<file path="src/rtl/delaybuffer_prog_pkg.sv">
// Shared types and helpers for the programmable delay line.
package delaybuffer_prog_pkg;

  // Which register drives data_o: the registered bypass/zero word or the RAM read port.
  typedef enum logic {
    SRC_REG = 1'b0,
    SRC_RAM = 1'b1
  } src_e;

  function automatic int ptr_w(input int unsigned max_delay);
    return $clog2(max_delay);
  endfunction

  function automatic int unsigned clamp_delay(input int unsigned delay, input int unsigned max);
    return (delay > max) ? max : delay;
  endfunction

  // (a - b) mod m for a < m and b <= m; depth need not be a power of two.
  function automatic int unsigned wrap_sub(input int unsigned a, input int unsigned b,
                                           input int unsigned m);
    return (a >= b) ? (a - b) : (a + m - b);
  endfunction

endpackage

</file>
<file path="src/rtl/ram_1r1w_sync.sv">
// Simple dual-port synchronous RAM, one write and one registered read port.
// On an address collision the read returns the contents from before the write.
module ram_1r1w_sync #(
  parameter int width_p = 8,
  parameter int depth_p = 16
) (
  input  logic                       clk_i,
  input  logic                       wr_en_i,
  input  logic [$clog2(depth_p)-1:0] wr_addr_i,
  input  logic [width_p-1:0]         wr_data_i,
  input  logic                       rd_en_i,
  input  logic [$clog2(depth_p)-1:0] rd_addr_i,
  output logic [width_p-1:0]         rd_data_o
);

  logic [width_p-1:0] mem [depth_p];
  logic [width_p-1:0] rd_data_reg;

  always_ff @(posedge clk_i) begin
    if (wr_en_i) begin
      mem[wr_addr_i] <= wr_data_i;
    end
    if (rd_en_i) begin
      rd_data_reg <= mem[rd_addr_i];
    end
  end

  assign rd_data_o = rd_data_reg;

endmodule

</file>
<file path="src/rtl/delaybuffer_prog.sv">
// Runtime-programmable transaction delay line with ready/valid on both sides.
// Optional synchronous flush input when DELAYBUFFER_PROG_FLUSH_EN is defined.
module delaybuffer_prog
  import delaybuffer_prog_pkg::*;
#(
  parameter int width_p     = 8,
  parameter int max_delay_p = 16
) (
  input  logic                               clk_i,
  input  logic                               reset_ni,
`ifdef DELAYBUFFER_PROG_FLUSH_EN
  input  logic                               flush_i,
`endif
  input  logic [$clog2(max_delay_p+1)-1:0]   delay_i,
  input  logic [width_p-1:0]                 data_i,
  input  logic                               valid_i,
  output logic                               ready_o,
  output logic                               valid_o,
  output logic [width_p-1:0]                 data_o,
  input  logic                               ready_i,
  output logic [$clog2(max_delay_p+1)-1:0]   fill_o
);

  localparam int PTR_W = ptr_w(max_delay_p);
  localparam int DLY_W = $clog2(max_delay_p + 1);

  logic [PTR_W-1:0]   wr_ptr_reg, wr_ptr_next;
  logic [DLY_W-1:0]   fill_reg, fill_next;
  logic               valid_reg, valid_next;
  src_e               src_reg, src_next;
  logic [width_p-1:0] byp_reg, byp_next;

  logic               flush;
  logic               acc;
  logic [DLY_W-1:0]   d_eff;
  logic [PTR_W-1:0]   rd_addr;
  logic               ram_re;
  logic [width_p-1:0] ram_q;

`ifdef DELAYBUFFER_PROG_FLUSH_EN
  assign flush = flush_i;
`else
  assign flush = 1'b0;
`endif

  assign ready_o = ~flush & (~valid_reg | ready_i);
  assign acc     = valid_i & ready_o;
  assign d_eff   = DLY_W'(clamp_delay(32'(delay_i), max_delay_p));
  assign rd_addr = PTR_W'(wrap_sub(32'(wr_ptr_reg), 32'(d_eff), max_delay_p));
  // RAM is only consulted when its word will actually reach data_o.
  assign ram_re  = acc & (d_eff != '0) & (fill_reg >= d_eff);

  ram_1r1w_sync #(
    .width_p(width_p),
    .depth_p(max_delay_p)
  ) u_ram (
    .clk_i    (clk_i),
    .wr_en_i  (acc),
    .wr_addr_i(wr_ptr_reg),
    .wr_data_i(data_i),
    .rd_en_i  (ram_re),
    .rd_addr_i(rd_addr),
    .rd_data_o(ram_q)
  );

  always_comb begin
    wr_ptr_next = wr_ptr_reg;
    fill_next   = fill_reg;
    valid_next  = valid_reg;
    src_next    = src_reg;
    byp_next    = byp_reg;
    if (flush) begin
      wr_ptr_next = '0;
      fill_next   = '0;
      valid_next  = 1'b0;
      src_next    = SRC_REG;
      byp_next    = '0;
    end else if (acc) begin
      wr_ptr_next = (wr_ptr_reg == PTR_W'(max_delay_p - 1)) ? '0 : wr_ptr_reg + 1'b1;
      if (fill_reg != DLY_W'(max_delay_p)) begin
        fill_next = fill_reg + 1'b1;
      end
      valid_next = 1'b1;
      if (d_eff == '0) begin
        src_next = SRC_REG;
        byp_next = data_i;
      end else if (fill_reg < d_eff) begin
        // Not enough history yet: mask whatever the RAM holds.
        src_next = SRC_REG;
        byp_next = '0;
      end else begin
        src_next = SRC_RAM;
      end
    end else if (ready_i & valid_reg) begin
      valid_next = 1'b0;
    end
  end

  always_ff @(posedge clk_i or negedge reset_ni) begin
    if (!reset_ni) begin
      wr_ptr_reg <= '0;
      fill_reg   <= '0;
      valid_reg  <= 1'b0;
      src_reg    <= SRC_REG;
      byp_reg    <= '0;
    end else begin
      wr_ptr_reg <= wr_ptr_next;
      fill_reg   <= fill_next;
      valid_reg  <= valid_next;
      src_reg    <= src_next;
      byp_reg    <= byp_next;
    end
  end

  assign valid_o = valid_reg;
  assign data_o  = (src_reg == SRC_RAM) ? ram_q : byp_reg;
  assign fill_o  = fill_reg;

endmodule

</file>
<file path="config.mk">
export PLATFORM = asap7
export DESIGN_NAME = delaybuffer_prog
export DESIGN_NICKNAME = d
export VERILOG_FILES = /design/src/rtl/delaybuffer_prog_pkg.sv /design/src/rtl/ram_1r1w_sync.sv /design/src/rtl/delaybuffer_prog.sv
export SDC_FILE = /design/constraint.sdc
export NUM_CORES = 1
export LEC_CHECK = 0
export ABC_AREA = 1
export ABC_CLOCK_PERIOD_IN_PS = 530
export BUFFER_PORTS_ARGS = -buffer_cell BUFx2_ASAP7_75t_R
export CORE_ASPECT_RATIO = 0.8
export CORE_MARGIN = 3
export CORE_UTILIZATION = 55
export CORNER = BC
export CTS_CLUSTER_SIZE = 40
export DETAILED_ROUTE_END_ITERATION = 12
export PLACE_DENSITY = 0.86
export SYNTH_ARGS = -nofsm -noshare
export SYNTH_HDL_FRONTEND = slang
export SYNTH_HIERARCHICAL = 1
export SYNTH_MINIMUM_KEEP_SIZE = 0
export SYNTH_SLANG_ARGS = --single-unit
export TNS_END_PERCENT = 10
</file>
<file path="constraint.sdc">
# times in ps, capacitances in fF
create_clock -name clk_i -period 530 [get_ports clk_i]
set_input_delay 106 -clock clk_i [delete_from_list [all_inputs] [get_ports clk_i]]
set_output_delay 106 -clock clk_i [all_outputs]
set_load 10 [all_outputs]
</file>
Word-level counts from Yosys, hierarchy flattened
Memories as Yosys holds them, arrays and structs flattened. A register that Yosys moved wholly into a read port is not among the register bits.
Cells that the tools add are included.
- register bits: 19
- RAM bits: 128
- bits of input ports: 17
- output and inout port bits: 15
- word-level logic and storage cells: 41
- memories kept: 1
- add/subtract/negate cells: 5
- magnitude comparators: 4
- equality and inequality tests: 2
- mux-type cells: 12
- bitwise operators: 6
- reduce and logical (&&, ||, !) cells: 6
- memories (name ; depth ; bits a word ; read ports ; clocked after memory_dff ; write ports ; line ; source):
    u_ram.mem ; 16 ; 8 ; 1 ; 1 ; 1 ; ram_1r1w_sync.sv:16 ; logic [width_p-1:0] mem [depth_p];
- operator list (cell ; count):
    $mux W8 ; 3
    $add A4 B1 Y4 const B ; 2
    $mux W4 ; 2
    $sub A4 B4 Y4 ; 2
    $mux W1 ; 6
    $add A5 B1 Y5 const B ; 1
    $ge A4 B5 Y1 ; 1
    $ge A5 B5 Y1 ; 1
    $gt A5 B5 Y1 const B ; 1
    $logic_not A5 Y1 ; 1
    $lt A5 B5 Y1 ; 1
    $mux W5 ; 1
    $ne A5 B5 Y1 const B ; 1
    $reduce_bool A5 Y1 ; 1
    $and A1 B1 Y1 ; 4
    $eq A4 B4 Y1 const B ; 1
    $reduce_and A2 Y1 ; 2
    $reduce_bool A2 Y1 ; 2
    $not A1 Y1 ; 1
    $or A1 B1 Y1 ; 1

Depth between registers and ports, before layout
Gate-level depths: netlist of the first run.
- word-level depth: 5
- gate-level depth with buffers: 14
- depth with buffers taken out: 12

Cells and area by module
Netlist of the first run, hierarchy kept.
- modules (own cells, without submodules) (module ; instances ; cells an instance ; area an instance (um^2) ; sequential area each (um^2)):
    ram_1r1w_sync ; 1 ; 810 ; 101.375 ; 39.658
    delaybuffer_prog ; 1 ; 132 ; 17.773 ; 7.203

Worst setup path before layout of the first run
No wires, ideal clock.
- path kind: input to register
- start point: input delay_i[4]
- end point: register u_ram.rd_data_reg[1] (netlist: u_ram/rd_data_o[1]), read port of u_ram.mem
- library setup time: 14.9 ps
- arrival time: 331.9 ps
- data required time: 515.1 ps
- setup slack: 183.2 ps
- stages: 13
- path buffers: 2
- cells stage by stage: BUFx6f > INVx3 > AND2x2 > NAND2x1 > FAx1 > FAx1 > XOR2x2 > XOR2x2 > BUFx2 > INVx2 > AOI21x1 > AOI21x1 > AOI21x1
- elaborated cells on any way between the ends: 10
- those cells by class: add/sub (2); order compare (3); mux (2); bitwise (2); reduce/logical (1)
- RTL lines (element ; line ; source):
    from (decl) ; delaybuffer_prog.sv:14 ; input logic [$clog2(max_delay_p+1)-1:0] delay_i,
    $gt A5 B5 Y1 ; delaybuffer_prog_pkg.sv:15 ; return (delay > max) ? max : delay;
    $mux W5 * ; delaybuffer_prog_pkg.sv:15 ;
    $sub A4 B4 Y4 or $ge A4 B5 Y1 (tied branches) ; delaybuffer_prog_pkg.sv:21 ; return (a >= b) ? (a - b) : (a + m - b);
    $mux W4 * ; delaybuffer_prog_pkg.sv:21 ;
    named net rd_addr[3] ; delaybuffer_prog.sv:36 ; logic [PTR_W-1:0] rd_addr;
    to (decl) ; ram_1r1w_sync.sv:17 ; logic [width_p-1:0] rd_data_reg;
Mark *: on every way through the listed nets, which the timed path passes. The rest lies on a longest branch.
A chain may end at the register's enable or synchronous reset.

Final worst setup path of the first run
- start point: register src_reg
- end point: output data_o[1]
- word-level cells in the longest chain between the ends: 1
- ends and longest elaborated chain (element ; line ; source):
    from (decl) ; delaybuffer_prog.sv:30 ; src_e src_reg, src_next;
    from (signal assigned) ; delaybuffer_prog.sv:110 ; src_reg <= src_next;
    $mux W8 ; delaybuffer_prog.sv:116 ; assign data_o = (src_reg == SRC_RAM) ? ram_q : byp_reg;
    to (decl) ; delaybuffer_prog.sv:19 ; output logic [width_p-1:0] data_o,
No other way between the ends.

==> flow_metrics.py, run 1 <==
metrics = {
    "timing": {
        "setup_tns_ps": 0,
        "relSlewSlack_pct": 62.4,
        "fmaxAchievable_ghz": 3.09,
        "final-hold-violation-count": 0,
        "holdWs_ps": 39.5,
        "skew_ps": 5.65,
        "fin_crit_ps": 324,
        "finalSetupViolCount": 0,
        "fin_crit_sh_pct": 61.1,
        "slew_violations": 0,
        "rsz0062_at_grt": "false",
        "tightestPinTransition_ps": 120,
    },
    "yosys": {
        "seq_area_frac_synth_pct": 39.3,
        "yosysUniqueCellTypes": 33,
        "netlist.top_cell.by_area": "DFFHQNx1",
        "synth-simple-area-share_pct": 23.8,
        "syn_area_um2": 119,
        "synth_comb_area_leader": "compound AO/OA/AOI/OAI gates",
        "avgSynthCellArea_um2": 0.126,
        "synth_compound_area_share_pct": 25.1,
        "synth_cells": 942,
        "synth_fa_ha_area_share_pct": 0.343,
        "ys_warn_count": 33,
        "ys_ff_latch": 155,
        "synth-xor-area-share_pct": 1.48,
        "synthTopCellsByArea": "DFFHQNx1 33%, NAND2x1 9.8%, NOR2x1 9.2%, AO21x1 8.1%, AOI21x1 6.7%",
        "netlist.area_leader.share_pct": 33.3,
    },
    "worst_setup_path": {
        "r2r_end": "u_ram/rd_data_o[3]",
        "crit_end": "data_o[1]",
        "worstPathBufferInverterCount": 2,
        "cp-end-kind": "primary output",
        "slowest_stage": "INVx1",
        "path_cells": "INVx1 -> NOR2x1 -> AO21x1 -> BUFx2",
        "cp.depth": 4,
        "worstReg2RegStart": "wr_ptr_reg[0]",
        "reg2reg_depth": 7,
        "cp.required_ps": 424,
        "crit_fanout": 17,
        "startpoint_type": "flip-flop",
        "critical_path.top_delay_family": "buffers and inverters",
        "worstPathArrival_ps": 218,
        "startpoint": "src_reg",
        "r2r_setup_slack_ps": 226,
        "slowest_delay_ps": 50,
        "path_class": "reg -> out",
    },
    "global_routing": {
        "grt_pass1_wl_um": 3640,
        "grt_max_degree": 47,
        "grt_use_total_pct": 6.60,
        "grt_overflow_total": 0,
        "grt_pass1_vias": 6964,
    },
    "worst_hold_path": {
        "hold_path.class": "reg -> reg",
    },
    "final_layout": {
        "layout_common_cells": "136 x DFFHQNx1, 133 x NAND2x1, 125 x NOR2x1",
        "finalNetCount": 981,
        "syn2layout_area_growth_pct": 5.03,
        "final_common_cell": "DFFHQNx1",
        "utilization_pct": 60.1,
        "final_cells": 1069,
        "num_antenna_cells": 0,
        "drive_gt1_share_pct": 18.5,
        "largest_reg_flops": 128,
    },
    "floorplanning": {
        "core_area_um2": 208,
        "start_util_pct": 57.2,
        "ios": 32,
        "fp.dieW_um": 22.5,
        "row_count": 47,
        "die_height_um": 19.2,
        "die-area_um2": 430,
    },
    "drt": {
        "dr.pass1.iters": 4,
        "num_vias": 7685,
        "wire_per_inst_um": 2.20,
        "drt_iter0_drc": 145,
        "via_per_inst": 7.19,
        "wl_um": 2350,
        "antenna_left": 0,
        "drcViolationCount": 0,
    },
    "clocking": {
        "ctsResizeCount": 0,
        "cts-root-buf": "BUFx4",
        "postCtsSetupRepairBufs": 0,
        "cts_tree": "built",
        "clock-sinks": 155,
        "clock_path_buffers": 2,
        "postCtsHoldBufs": 0,
        "h-tree-depth": 4,
        "cts_buffers": 17,
        "insertion_delay_ps": 64,
        "clk_pin_slew_ps": 14,
    },
    "power_and_ir_drop": {
        "p_clk_share_pct": 15.7,
        "power.switching_mw": 1.15,
        "p_int_mw": 1.50,
        "power_leakage_nw": 69.0,
        "power_density_mw_per_mm2": 21200,
        "combPwrFrac_pct": 51.0,
        "power_frac_seq_pct": 33.3,
        "power.share.switching_pct": 43.3,
        "max-vdd-ir-drop_mv": 9.10,
    },
    "outcome": {
        "status": "finished, final reports clean",
    },
    "placement": {
        "placed_cells_incl_taps": 1037,
        "dp_hpwl_um": 1670,
        "gp_congestion": 0.566,
        "port_buffers": 31,
    },
    "job": {
        "max-cap-violations": 0,
    },
}
==> cell type report <==
class	count	area, um2
fill	956	83.2
multi-input combinational	599	60.4
sequential	155	46.9
inverter	134	6.09
clock buffer	19	3.78
tap	94	2.74
timing repair buffer	36	2.70
clock inverter	13	1.71
tie	19	0.831
==> through the flow <==
stage	instance area [um2]	total power, mW	setup WS (ps)
floorplan	120	2.15	183
global placement	120	2.22	154
detailed placement	120	2.24	152
CTS	125	2.65	208
global route	125	2.73	199
finish	125	2.65	206
==> metal layers <==
metal,GRT usage [%],routed length (um)
M3,12.8,1110
M2,15.8,904
M4,1.61,264
M5,1.79,70
M7,0,0
M6,0,0
==> worst min path at each step <==
stage | from | endpoint | slack (ps) | cells past startpoint
2_1_floorplan | byp_reg[0] | byp_reg[0] | 38 | 1
3_3_place_gp | byp_reg[3] | byp_reg[3] | 39 | 1
3_5_place_dp | byp_reg[5] | byp_reg[5] | 39 | 1
4_1_cts | byp_reg[5] | byp_reg[5] | 40 | 1
5_1_grt | byp_reg[1] | byp_reg[1] | 40 | 1
6_report | byp_reg[5] | byp_reg[5] | 39 | 1
==> worst reg2reg max path, stage delays in order (launching register included) <==
cell	delay (ps)
DFFASRHQNx1	45
INVx1	30
XOR2x2	69
BUFx3	65
AOI211x1	46
OAI21x1	17
AOI21x1	12
AOI21x1	11
==> cell usage after synthesis (all sizes together) <==
cell       number
AO21          112
AOI21          68
NOR2          129
NAND3           1
XOR2           11
OR2             3
OR4             1
OR3             9
BUF            53
OAI21          31
DFFASRHQN      19
AND3            6
INV           134
AND2            4
DFFHQN        136
NAND2         149
OR5             1
AOI211         16
OA21           56
FA              2
TIEHI           1
==> power by group through the flow <==
stage	clock, mW	sequential, mW	combinational [mW]
5_1_grt	0.430	0.892	1.41
2_1_floorplan	0	0.887	1.26
6_report	0.416	0.884	1.35
3_5_place_dp	0	0.898	1.34
3_3_place_gp	0	0.895	1.33
4_1_cts	0.416	0.884	1.35
==> logic make-up after synthesis <==
logic type | after synthesis
flops | 155
other cells | 1
fa+ha+maj | 2
simple gates | 303
buf+inv | 187
xor+xnor | 11
compound gates | 283
No activity file was read; power rests on OpenSTA's default activity.
==> run 2: changes to the inputs <==
--- a/config.mk
+++ b/config.mk
@@ -6,7 +6,7 @@
 export NUM_CORES = 1
 export LEC_CHECK = 0
 export ABC_AREA = 1
-export ABC_CLOCK_PERIOD_IN_PS = 530
+export ABC_CLOCK_PERIOD_IN_PS = 330
 export BUFFER_PORTS_ARGS = -buffer_cell BUFx2_ASAP7_75t_R
 export CORE_ASPECT_RATIO = 0.8
 export CORE_MARGIN = 3
==> constraint.sdc (replaced) <==
# times in ps, capacitances in fF
create_clock -name clk_i -period 330 [get_ports clk_i]
set_input_delay 66 -clock clk_i [delete_from_list [all_inputs] [get_ports clk_i]]
set_output_delay 66 -clock clk_i [all_outputs]
set_load 10 [all_outputs]
==> flow_metrics.py, run 2 (synthesis gave the netlist of run 1 again) <==
metrics = {
    "outcome": {
        "status": "finished, final reports clean",
    },
    "global_routing": {
        "grt_pass1_wl_um": 3560,
        "grt_max_degree": 47,
        "grt_pass1_vias": 6808,
        "grt_overflow_total": 0,
        "grt_use_total_pct": 6.42,
    },
    "worst_setup_path": {
        "worstPathArrival_ps": 217,
        "crit_fanout": 17,
        "crit_end": "data_o[5]",
        "reg2reg_depth": 8,
        "worstPathBufferInverterCount": 2,
        "startpoint_type": "flip-flop",
        "cp.depth": 4,
        "cp-end-kind": "primary output",
        "cp.required_ps": 264,
        "path_class": "reg -> out",
        "critical_path.top_delay_family": "buffers and inverters",
        "slowest_stage": "INVx1",
        "r2r_setup_slack_ps": 58,
        "startpoint": "src_reg",
        "path_cells": "INVx1 -> NOR2x1 -> AO21x1 -> BUFx2",
        "slowest_delay_ps": 50,
        "worstReg2RegStart": "wr_ptr_reg[1]",
        "r2r_end": "u_ram/rd_data_o[1]",
    },
    "clocking": {
        "ctsResizeCount": 0,
        "cts_buffers": 17,
        "clk_pin_slew_ps": 13,
        "cts_tree": "built",
        "clock_path_buffers": 2,
        "cts-root-buf": "BUFx4",
        "clock-sinks": 155,
        "insertion_delay_ps": 63,
        "postCtsSetupRepairBufs": 0,
        "h-tree-depth": 4,
        "postCtsHoldBufs": 0,
    },
    "timing": {
        "tightestPinTransition_ps": 108,
        "finalSetupViolCount": 0,
        "setup_tns_ps": 0,
        "fin_crit_ps": 283,
        "relSlewSlack_pct": 66.2,
        "fin_crit_sh_pct": 85.7,
        "slew_violations": 0,
        "rsz0062_at_grt": "false",
        "final-hold-violation-count": 0,
        "skew_ps": 4.26,
        "fmaxAchievable_ghz": 3.53,
    },
    "power_and_ir_drop": {
        "power_density_mw_per_mm2": 34200,
        "power_frac_seq_pct": 33.0,
        "power.switching_mw": 1.81,
        "combPwrFrac_pct": 50.7,
        "max-vdd-ir-drop_mv": 16.2,
        "power.share.switching_pct": 42.1,
        "power_leakage_nw": 69.7,
        "p_clk_share_pct": 16.3,
        "p_int_mw": 2.48,
    },
    "drt": {
        "wire_per_inst_um": 2.13,
        "wl_um": 2290,
        "dr.pass1.iters": 3,
        "num_vias": 7604,
        "drcViolationCount": 0,
        "drt_iter0_drc": 184,
        "antenna_left": 0,
        "via_per_inst": 7.10,
    },
    "floorplanning": {
        "row_count": 47,
        "core_area_um2": 208,
        "start_util_pct": 57.2,
        "die_height_um": 19.2,
        "fp.dieW_um": 22.5,
        "ios": 32,
        "die-area_um2": 430,
    },
    "final_layout": {
        "drive_gt1_share_pct": 18.6,
        "final_common_cell": "DFFHQNx1",
        "largest_reg_flops": 128,
        "layout_common_cells": "136 x DFFHQNx1, 133 x NAND2x1, 125 x NOR2x1",
        "stdcell_area_um2": 125,
        "syn2layout_area_growth_pct": 5.27,
        "num_antenna_cells": 0,
        "finalNetCount": 983,
    },
    "job": {
        "max-cap-violations": 0,
    },
    "placement": {
        "dp_hpwl_um": 1600,
        "post_dp_cell_area_um2": 120,
        "port_buffers": 31,
        "gp_congestion": 0.550,
    },
    "worst_hold_path": {
        "hold_path.class": "in -> async",
    },
}
[run 2: changes by cell type in the layout (fill, tap and decap cells not counted)]
cell / change
INVx5: -6
INVx3: +5
BUFx6f: +4
BUFx12: +3
BUFx3: -2
CKINVDCx5p33: -2
INVx4: -2
BUFx2: +1
BUFx8: +1
[run 2: how the worst min path moves through the flow]
| stage | startpoint | endpoint | slack [ps] | cells past startpoint |
|---|---|---|---|---|
| finish | reset_ni | byp_reg[2] | 10 | 1 |
| global route | reset_ni | byp_reg[2] | 8 | 1 |
| CTS | reset_ni | byp_reg[2] | 9 | 1 |
| floorplan | byp_reg[0] | byp_reg[0] | 38 | 1 |
| detailed placement | byp_reg[1] | byp_reg[1] | 39 | 1 |
| global placement | byp_reg[0] | byp_reg[0] | 39 | 1 |
[run 2: layout make-up]
class | count | area [um2]
timing repair buffer | 38 | 3.11
sequential | 155 | 46.9
tap | 94 | 2.74
fill | 968 | 82.9
clock buffer | 24 | 4.72
inverter | 134 | 6.09
clock inverter | 8 | 0.642
tie | 19 | 0.831
multi-input combinational | 599 | 60.4
[run 2: power groups by stage]
stage               sequential [mW]  clock, mW  combinational [mW]
finish                         1.42      0.699                2.18
global route                   1.43      0.724                2.27
CTS                            1.42      0.700                2.17
detailed placement             1.44          0                2.16
global placement               1.44          0                2.14
floorplan                      1.42          0                2.03
[run 2: through the flow]
stage                     setup WS [ps]  utilization (%)  power (mW)  hold slack (ps)  cells
after global placement             12.5             57.6        3.57             39.2   1039
after global routing               38.9             60.2        4.42             7.67   1071
after CTS                          45.4             60.2        4.29             9.21   1071
after detailed placement           8.47             57.6        3.60             39.4   1039
after floorplan                    23.2                -        3.45             38.2    960
final                              47.1             60.2        4.29             10.0   1071
[run 2: per-layer routing]
layer / routed length, um / vias to the layer above / GRT usage (%)
M1: - / 2990 / -
M2: 874 / 4088 / 15.6
M3: 1060 / 477 / 12.0
M4: 281 / 49 / 1.80
M5: 66 / 0 / 1.69
M6: 0 / 0 / 0
M7: 0 / - / 0
==> run 3: changes to the inputs <==
--- a/config.mk
+++ b/config.mk
@@ -7,14 +7,14 @@
 export LEC_CHECK = 0
 export ABC_AREA = 1
 export ABC_CLOCK_PERIOD_IN_PS = 330
-export BUFFER_PORTS_ARGS = -buffer_cell BUFx2_ASAP7_75t_R
 export CORE_ASPECT_RATIO = 0.8
 export CORE_MARGIN = 3
 export CORE_UTILIZATION = 55
 export CORNER = BC
 export CTS_CLUSTER_SIZE = 40
 export DETAILED_ROUTE_END_ITERATION = 12
-export PLACE_DENSITY = 0.86
+export DONT_BUFFER_PORTS = 1
+export PLACE_DENSITY = 0.85
 export SYNTH_ARGS = -nofsm -noshare
 export SYNTH_HDL_FRONTEND = slang
 export SYNTH_HIERARCHICAL = 1
==> flow_metrics.py, run 3 (synthesis gave the netlist of run 1 again) <==
metrics = {
    "final_layout": {
        "drive_gt1_share_pct": 16.4,
        "largest_reg_flops": 128,
        "syn2layout_area_growth_pct": 3.65,
        "finalNetCount": 957,
        "layout_common_cells": "136 x DFFHQNx1, 133 x NAND2x1, 125 x NOR2x1",
        "final_common_cell": "DFFHQNx1",
        "stdcell_area_um2": 123,
        "num_antenna_cells": 0,
    },
    "power_and_ir_drop": {
        "power_leakage_nw": 68.3,
        "max-vdd-ir-drop_mv": 14.4,
        "power_density_mw_per_mm2": 34100,
        "power.switching_mw": 1.79,
        "p_int_mw": 2.42,
        "power.share.switching_pct": 42.5,
        "power.total_mw": 4.21,
        "p_clk_share_pct": 16.0,
        "power_frac_seq_pct": 33.7,
        "combPwrFrac_pct": 50.3,
    },
    "clocking": {
        "cts_buffers": 17,
        "cts_tree": "built",
        "clock-sinks": 155,
        "h-tree-depth": 4,
        "clock_path_buffers": 2,
        "insertion_delay_ps": 66,
        "cts-root-buf": "BUFx4",
        "ctsResizeCount": 0,
        "clk_pin_slew_ps": 13,
    },
    "worst_setup_path": {
        "reg2reg_depth": 7,
        "path_class": "reg -> out",
        "cp.required_ps": 264,
        "worstPathArrival_ps": 213,
        "startpoint_type": "flip-flop",
        "crit_fanout": 17,
        "cp-end-kind": "primary output",
    },
    "timing": {
        "rsz0062_at_grt": "false",
        "fin_ws_ps": 51.1,
        "fin_crit_sh_pct": 84.5,
        "holdWs_ps": 2.96,
        "relSlewSlack_pct": 54.9,
        "final-hold-violation-count": 0,
        "fmaxAchievable_ghz": 3.59,
        "slew_violations": 0,
        "finalSetupViolCount": 0,
        "tightestPinTransition_ps": 144,
        "fin_crit_ps": 279,
        "skew_ps": 9.24,
        "setup_tns_ps": 0,
    },
    "floorplanning": {
        "core_area_um2": 208,
        "ios": 32,
        "die-area_um2": 430,
        "fp.dieW_um": 22.5,
        "start_util_pct": 57.2,
        "die_height_um": 19.2,
        "row_count": 47,
    },
    "job": {
        "max-cap-violations": 0,
    },
    "worst_hold_path": {
        "hold_path.class": "in -> reg",
        "worstHoldPathCells": 1,
    },
    "drt": {
        "dr.pass1.iters": 4,
        "antenna_left": 0,
        "wire_per_inst_um": 2.07,
        "num_vias": 7465,
        "drcViolationCount": 0,
        "wl_um": 2160,
        "via_per_inst": 7.14,
        "drt_iter0_drc": 145,
    },
    "outcome": {
        "status": "finished, final reports clean",
    },
    "placement": {
        "post_dp_cell_area_um2": 118,
        "dp_hpwl_um": 1520,
        "gp_congestion": 0.553,
        "port_buffers": 0,
        "pre_cts_ws_ps": 46.9,
    },
    "global_routing": {
        "grt_overflow_total": 0,
        "grt_max_degree": 47,
        "grt_use_total_pct": 5.99,
        "grt_pass1_wl_um": 3350,
        "grt_pass1_vias": 6836,
    },
}
[run 3: cell types whose count changed in the layout (fill, tap and decap cells not counted)]
cell / before / now
BUFx3: 3 / 6
BUFx2: 32 / 4
INVx3: 6 / 8
BUFx8: 2 / 0
BUFx12: 4 / 1
BUFx24: 0 / 1
INVx5: 2 / 3
INVx4: 2 / 1
BUFx6f: 4 / 3
CKINVDCx5p33: 0 / 1
INVx6: 0 / 1
[run 3: what timing repair did]
action,4_1_cts,5_1_grt
endpoints found under the hold margin,19,2
endpoints found under the setup margin,0,0
setup buffers,0,0
hold buffers,1,2
[run 3: final cells by class]
type                            instances  area, um2
Clock buffer                           20       4.11
Inverter                              134       6.09
Tap cell                               94       2.74
Clock inverter                         12       1.24
Fill cell                             995       84.8
Timing Repair Buffer                   12       1.18
Multi-Input combinational cell        599       60.4
Sequential cell                       155       46.9
Tie cell                               19      0.831
[run 3: worst max-delay path: stages, from the launching register on]
cell and delay [ps]:
DFFASRHQNx1 39, INVx1 49, NOR2x1 15, AO21x1 41
[run 3: routing by layer]
metal,track usage [%],vias up,wire (um)
M7,0,-,0
M6,0,0,0
M5,1.48,0,65
M4,1.68,48,239
M3,12.0,409,1030
M2,13.8,4070,821
M1,-,2938,-
[run 3: power groups by stage]
stage	Combinational (mW)	Clock [mW]	Sequential, mW
after floorplan	2.03	0	1.42
after global placement	2.08	0	1.44
after detailed placement	2.10	0	1.44
after CTS	2.11	0.674	1.42
after global routing	2.20	0.696	1.43
final	2.12	0.675	1.42
[run 3: path summary, 6_finish.rpt]
check | from | endpoint | slack [ps]
setup reg to reg | wr_ptr_reg[0] | u_ram/rd_data_o[2] | 55
min in group asynchronous | reset_ni | wr_ptr_reg[0] | 9
hold reg to reg | byp_reg[1] | byp_reg[1] | 40
setup / recovery | src_reg | data_o[3] | 51
hold / removal | data_i[3] | u_ram/mem[8][3] | 3
max in group asynchronous | reset_ni | byp_reg[6] | 299
[run 3: per-stage QoR]
stage | utilization [%] | std cells
3_3_place_gp | 56.6 | 1010
3_5_place_dp | 56.6 | 1010
6_report | 59.3 | 1045
2_1_floorplan | - | 960
4_1_cts | 59.2 | 1043
5_1_grt | 59.3 | 1045
